--- config.mk ---
export PLATFORM = ihp-sg13g2
export DESIGN_NAME = mdiv_operand_loader
export DESIGN_NICKNAME = d
export VERILOG_FILES = /design/src/rtl/mdiv_pkg.sv /design/src/rtl/mdiv_opreg.sv /design/src/rtl/mdiv_operand_loader.sv
export SDC_FILE = /design/constraint.sdc
export NUM_CORES = 2
export LEC_CHECK = 0
export BUFFER_PORTS_ARGS = -buffer_cell sg13g2_buf_2
export CAP_MARGIN = 15
export CORE_ASPECT_RATIO = 1.75
export CORE_UTILIZATION = 59
export CTS_CLUSTER_DIAMETER = 200
export DETAILED_ROUTE_END_ITERATION = 8
export GPL_TIMING_DRIVEN = 0
export PLACE_DENSITY = 0.88
export SYNTH_ARGS = -nofsm -noshare
export SYNTH_HDL_FRONTEND = slang
export SYNTH_SLANG_ARGS = --single-unit
--- constraint.sdc ---
create_clock -name clk -period 4.85 [get_ports clk]
set_input_delay 1.455 -clock clk [delete_from_list [all_inputs] [get_ports clk]]
set_output_delay 1.455 -clock clk [all_outputs]
set_load 0.005 [all_outputs]
--- src/rtl/mdiv_pkg.sv ---
// rtl/mdiv_pkg.sv - shared widths, FSM states and error codes for the operand loader
package mdiv_pkg;

    localparam int W      = 32;
    localparam int N      = 8;
    localparam int WCNT_W = 3;

    typedef enum logic [3:0] {
        IDLE,
        LOAD_P,
        LOAD_Y,
        LOAD_X,
        CHECK,
        WAIT_CORE,
        START,
        RUN_LO,
        RUN_HI
    } state_t;

    localparam logic [1:0] ERR_NONE   = 2'd0;
    localparam logic [1:0] ERR_P_EVEN = 2'd1;
    localparam logic [1:0] ERR_P_ONE  = 2'd2;
    localparam logic [1:0] ERR_Y_ZERO = 2'd3;

endpackage

--- src/rtl/mdiv_opreg.sv ---
// rtl/mdiv_opreg.sv - word-indexed W*N operand register with per-beat zero/one detection
module mdiv_opreg
    import mdiv_pkg::*;
(
    input  logic              clk,
    input  logic              rst,
    input  logic              wr_en,
    input  logic [WCNT_W-1:0] wr_idx,
    input  logic [W-1:0]      wr_data,
    input  logic              set_one,
    output logic [W*N-1:0]    value,
    output logic              wr_nz,
    output logic              wr_one
);

    localparam logic [W*N-1:0] ONE = (W*N)'(1);

    logic [W*N-1:0] value_q, value_d;

    always_comb begin
        value_d = value_q;
        if (set_one) begin
            value_d = ONE;
        end else if (wr_en) begin
            value_d[int'(wr_idx)*W +: W] = wr_data;
        end
    end

    always_ff @(posedge clk) begin
        if (rst) begin
            value_q <= '0;
        end else begin
            value_q <= value_d;
        end
    end

    // Flags describe the word being written this beat; the caller accumulates them.
    assign wr_nz  = |wr_data;
    assign wr_one = (wr_data == W'(1));
    assign value  = value_q;

endmodule

--- src/rtl/mdiv_operand_loader.sv ---
// rtl/mdiv_operand_loader.sv - streams p/y/x operands in, checks legality and launches the core
module mdiv_operand_loader
    import mdiv_pkg::*;
(
    input  logic           clk,
    input  logic           rst,
    input  logic           in_valid,
    output logic           in_ready,
    input  logic [W-1:0]   in_data,
    input  logic           in_mode,
    input  logic           core_has_done,
    output logic           core_minv_en,
    output logic [W*N-1:0] op_p,
    output logic [W*N-1:0] op_y,
    output logic [W*N-1:0] op_x,
    output logic           busy,
    output logic           job_done,
    output logic           err,
    output logic [1:0]     err_code
);

    state_t            state_q, state_d;
    logic [WCNT_W-1:0] wcnt_q, wcnt_d;
    logic              mode_q, mode_d;
    logic              p_odd_q, p_odd_d;
    logic              p_lo_one_q, p_lo_one_d;
    logic              p_hi_zero_q, p_hi_zero_d;
    logic              y_nz_q, y_nz_d;
    logic [1:0]        err_code_q, err_code_d;
    logic              job_done_q, job_done_d;

    logic       accept, last_word;
    logic       wr_p, wr_y, wr_x, set_x_one;
    logic       p_nz, p_one, y_nz_w, y_one, x_nz, x_one;
    logic [1:0] chk_code;
    logic       unused_flags;

    assign in_ready  = !rst && (state_q inside {IDLE, LOAD_P, LOAD_Y, LOAD_X});
    assign accept    = in_valid && in_ready;
    assign last_word = (wcnt_q == WCNT_W'(N - 1));

    always_comb begin
        chk_code = ERR_NONE;
        if (!p_odd_q) begin
            chk_code = ERR_P_EVEN;
        end else if (p_lo_one_q && p_hi_zero_q) begin
            chk_code = ERR_P_ONE;
        end else if (!y_nz_q) begin
            chk_code = ERR_Y_ZERO;
        end
    end

    always_comb begin
        state_d     = state_q;
        wcnt_d      = wcnt_q;
        mode_d      = mode_q;
        p_odd_d     = p_odd_q;
        p_lo_one_d  = p_lo_one_q;
        p_hi_zero_d = p_hi_zero_q;
        y_nz_d      = y_nz_q;
        err_code_d  = err_code_q;
        job_done_d  = 1'b0;
        wr_p        = 1'b0;
        wr_y        = 1'b0;
        wr_x        = 1'b0;
        set_x_one   = 1'b0;

        case (state_q)
            IDLE: begin
                if (accept) begin
                    wr_p        = 1'b1;
                    mode_d      = in_mode;
                    err_code_d  = ERR_NONE;
                    wcnt_d      = WCNT_W'(1);
                    p_odd_d     = in_data[0];
                    p_lo_one_d  = p_one;
                    p_hi_zero_d = 1'b1;
                    y_nz_d      = 1'b0;
                    state_d     = LOAD_P;
                end
            end
            LOAD_P: begin
                if (accept) begin
                    wr_p        = 1'b1;
                    p_hi_zero_d = p_hi_zero_q && !p_nz;
                    wcnt_d      = wcnt_q + WCNT_W'(1);
                    if (last_word) state_d = LOAD_Y;
                end
            end
            LOAD_Y: begin
                if (accept) begin
                    wr_y   = 1'b1;
                    y_nz_d = y_nz_q || y_nz_w;
                    wcnt_d = wcnt_q + WCNT_W'(1);
                    if (last_word) begin
                        // Inversion skips the x stream and uses x = 1.
                        if (mode_q) begin
                            set_x_one = 1'b1;
                            state_d   = CHECK;
                        end else begin
                            state_d = LOAD_X;
                        end
                    end
                end
            end
            LOAD_X: begin
                if (accept) begin
                    wr_x   = 1'b1;
                    wcnt_d = wcnt_q + WCNT_W'(1);
                    if (last_word) state_d = CHECK;
                end
            end
            CHECK: begin
                if (chk_code != ERR_NONE) begin
                    err_code_d = chk_code;
                    state_d    = IDLE;
                end else if (core_has_done) begin
                    state_d = START;
                end else begin
                    state_d = WAIT_CORE;
                end
            end
            WAIT_CORE: begin
                if (core_has_done) state_d = START;
            end
            START: begin
                state_d = RUN_LO;
            end
            RUN_LO: begin
                if (!core_has_done) state_d = RUN_HI;
            end
            RUN_HI: begin
                if (core_has_done) begin
                    job_done_d = 1'b1;
                    state_d    = IDLE;
                end
            end
            default: begin
                state_d = IDLE;
            end
        endcase
    end

    always_ff @(posedge clk) begin
        if (rst) begin
            state_q     <= IDLE;
            wcnt_q      <= '0;
            mode_q      <= 1'b0;
            p_odd_q     <= 1'b0;
            p_lo_one_q  <= 1'b0;
            p_hi_zero_q <= 1'b0;
            y_nz_q      <= 1'b0;
            err_code_q  <= ERR_NONE;
            job_done_q  <= 1'b0;
        end else begin
            state_q     <= state_d;
            wcnt_q      <= wcnt_d;
            mode_q      <= mode_d;
            p_odd_q     <= p_odd_d;
            p_lo_one_q  <= p_lo_one_d;
            p_hi_zero_q <= p_hi_zero_d;
            y_nz_q      <= y_nz_d;
            err_code_q  <= err_code_d;
            job_done_q  <= job_done_d;
        end
    end

    mdiv_opreg u_op_p (
        .clk     (clk),
        .rst     (rst),
        .wr_en   (wr_p),
        .wr_idx  (wcnt_q),
        .wr_data (in_data),
        .set_one (1'b0),
        .value   (op_p),
        .wr_nz   (p_nz),
        .wr_one  (p_one)
    );

    mdiv_opreg u_op_y (
        .clk     (clk),
        .rst     (rst),
        .wr_en   (wr_y),
        .wr_idx  (wcnt_q),
        .wr_data (in_data),
        .set_one (1'b0),
        .value   (op_y),
        .wr_nz   (y_nz_w),
        .wr_one  (y_one)
    );

    mdiv_opreg u_op_x (
        .clk     (clk),
        .rst     (rst),
        .wr_en   (wr_x),
        .wr_idx  (wcnt_q),
        .wr_data (in_data),
        .set_one (set_x_one),
        .value   (op_x),
        .wr_nz   (x_nz),
        .wr_one  (x_one)
    );

    assign unused_flags = ^{y_one, x_nz, x_one};

    assign core_minv_en = (state_q == START);
    assign busy         = (state_q != IDLE);
    assign job_done     = job_done_q;
    assign err          = (state_q == CHECK) && (chk_code != ERR_NONE);
    assign err_code     = err ? chk_code : err_code_q;

endmodule
==> impl_metrics.yaml <==
synth:
  average_instance_area_after_synthesis_sq_um: 17.5
  yosys.cell_types.count: 34
  synth_largest_type_area_fraction_pct: 59.7
  synth_top_flop_cell: "sg13g2_dfrbpq_1"
  postSynthRegisterBits: 783
  yosysWarnings: 1
  post-synth-top-area-cell: "sg13g2_dfrbpq_1"
  synth.cell_area_sq_um: 64200
  ys_seq_area_share_pct: 59.7
  synth.area.top_cells: "sg13g2_dfrbpq_1 (60%), sg13g2_nand2_1 (18%), sg13g2_a21oi_1 (8.1%), sg13g2_a21oi_2 (4.5%), sg13g2_buf_1 (2.1%)"
  syn-instance-count: 3671
detailed_routing:
  finalWirelength_mm: 225
  route.detailed.drc: 0
  postRouteAntennaNets: 0
  iter_0_drt_violations: 3483
  mean_number_of_vias_per_cell: 6.30
  route.detailed.wl_per_inst_um: 39.7
  vias: 35670
  number_of_iterations_in_the_first_detailed_routing_pass: 5
setup_path:
  worstPathMaxFanout: 8
  reg2reg_depth: 16
  timing.critical_path.required_ns: 3.39
  regToRegStartpoint: "state_q[3]"
  worst_endpoint_data_arrival_time_ns: 2.58
  timing.setup.critical_path_class: "input port to output port"
  r2r_setup_slack_ns: 1.94
  crit_start: "rst"
  worstSetupStartpointType: "input port"
  timing.critical_path.to: "in_ready"
  regToRegEndpoint: "u_op_x.value[97]"
  endpoint_kind: "output port"
clock_tree:
  clk_root_buffer_cell: "sg13g2_buf_16"
  postCtsHoldBufs: 0
  cts-htree-levels: 4
  clock_latency_ns: 0.35
  clockBufferDepth: 3
  clock_tree_from_tritoncts: "done"
  cts.reportedPaths.clkPinSlew_ns: 0.02
  cts-resized-gates: 0
  cts.sinks: 783
  cts_setup_buffers: 0
  cts_buffers: 115
place:
  post_place_setup_slack_ns: 0.758
  place.port_buffers: 778
  routabilityCongestion: 0.642
  detailed_place_hpwl_mm: 178
sta:
  drv_fanout: 1
  worst-slew-pin-transition_ns: 0.770
  report.final.slew_viol_count: 0
  finClkSkew_ns: 0.00821
  fin_ws_ns: 0.815
  unrepaired_setup_endpoints_after_global_routing: "false"
  fin_setup_tns_ns: 0
  post-route-min-period_ns: 4.04
  layout_worst_path_cycle_share_pct: 83.2
  relative_slew_margins_pct: 69.3
  finalHoldViolations: 0
  fmax_mhz: 248
  setup-violations-final: 0
power_and_ir_drop:
  power_leakage_nw: 2110
  power_density_nw_per_um2: 179
  max-vdd-ir-drop_mv: 11.9
floorplan:
  core_area_sq_um: 108000
  std_cell_rows: 115
  starting_density_of_the_core_pct: 59.3
  fp.dieW_um: 284
  die_h_um: 472
  design.die.area_sq_um: 134000
  well_tap_count: 0
  design.portCount: 812
global_route:
  grt_use_metal2_pct: 51.6
  number_of_antenna_violations_at_the_first_check_in_global_routing: 0
  grt_usage_pct: 21.2
  global_route.usage.metal3_pct: 28.5
  globalRoute.busiestLayer: "Metal2"
  first_global_vias: 32842
  grt_first_pass_wirelength_mm: 307
  use_metal4_pct: 7.80
  grt_max_degree: 17
  grt_overflow_total: 0
status:
  violations: "fanout limit"
  outcome: "finished with violations"
run:
  timing.max_cap.violations: 0
final_layout:
  commonest_non_fill_non_tap_cells_in_the_layout: "sg13g2_nand2_1 (1561), sg13g2_buf_2 (887), sg13g2_dfrbpq_1 (783), sg13g2_tiehi (783), sg13g2_a21oi_1 (576)"
  design.final.nets: 5689
  num_antenna_cells: 0
  syn2layout_area_growth_pct: 32.4
  layout_commonest_cell: "sg13g2_nand2_1"
  post-route-util_pct: 78.5
  drive_gt1_share_pct: 23.6
hold_path:
  timing.hold.worst.class: "register to register"
## worst max-delay path: stages
cell	delay, ns
sg13g2_buf_8	0.06
sg13g2_buf_1	0.13
sg13g2_buf_1	0.28
sg13g2_buf_1	0.21
sg13g2_buf_1	0.25
sg13g2_nor3_1	0.09
sg13g2_buf_2	0.10
## state kept, by name, indices dropped and copies added, names as in the netlist
| signal | flops |
|---|---|
| p_lo_one_q | 1 |
| err_code_q | 2 |
| u_op_x.value | 256 |
| u_op_p.value | 256 |
| state_q | 4 |
| mode_q | 1 |
| y_nz_q | 1 |
| p_odd_q | 1 |
| u_op_y.value | 256 |
| job_done | 1 |
| wcnt_q | 3 |
| p_hi_zero_q | 1 |
## routing by layer
metal,routed length (um),share of wire [%]
Metal5,1210,0.54
Metal3,86400,38
Metal4,35300,16
Metal2,102000,45
## synthesized netlist by cell type (10+ instances only)
cell             number
sg13g2_buf_1        189
sg13g2_dfrbpq_1     783
sg13g2_o21ai_1       11
sg13g2_nor2_1        21
sg13g2_buf_16        28
sg13g2_a21oi_2      200
sg13g2_buf_8         29
sg13g2_a21oi_1      576
sg13g2_nor3_1        10
sg13g2_buf_2        109
sg13g2_nand2_1     1561
sg13g2_and2_1        16
sg13g2_buf_4         52
sg13g2_nor2b_1       13
## metrics by stage
| stage | instance area (sq um) | hold slack, ns | std cells | total power [W] |
|---|---|---|---|---|
| after floorplan | 69900 | 0.273 | 4453 | 0.00915 |
| after global placement | 77000 | 0.281 | 5231 | 0.00933 |
| after detailed placement | 79200 | 0.288 | 5535 | 0.00940 |
| after CTS | 85000 | 0.296 | 5665 | 0.0151 |
| after global routing | 85000 | 0.305 | 5665 | 0.0154 |
| final | 85000 | 0.295 | 5665 | 0.0152 |
## where the power goes
group / internal [W] / switching (W)
Sequential: 0.00879 / 0.0000119
Clock: 0.00386 / 0.00202
Combinational: 0.000141 / 0.000424
Total: 0.0128 / 0.00245
## cell type report
cell class / instances / area (sq um)
tie: 783 / 5680
timing repair buffer: 1082 / 9260
multi-input combinational: 2472 / 20800
inverter: 8 / 45.4
clock buffer: 129 / 5850
buffer: 407 / 5070
fill: 4148 / 23200
sequential: 783 / 38400
clock inverter: 1 / 5.44
## how the worst min path moves through the flow
stage	from	to	depth (start not counted)
global placement	u_op_x.value[135]	u_op_x.value[135]	2
CTS	u_op_p.value[61]	u_op_p.value[61]	2
global route	u_op_p.value[50]	u_op_p.value[50]	2
finish	u_op_p.value[94]	u_op_p.value[94]	2
detailed placement	u_op_y.value[185]	u_op_y.value[185]	2
floorplan	p_lo_one_q	p_lo_one_q	2
## cell families after synthesis
kind of cell	share of synthesized area [%]
and+or+nand+nor	19.3
DFF	59.7
other	0.0113
buffers and inverters	7.96
xor gates and xnor gates	0.0226
AOI/OAI and AO/OA	13.0
(Power assumes the default switching activity.)
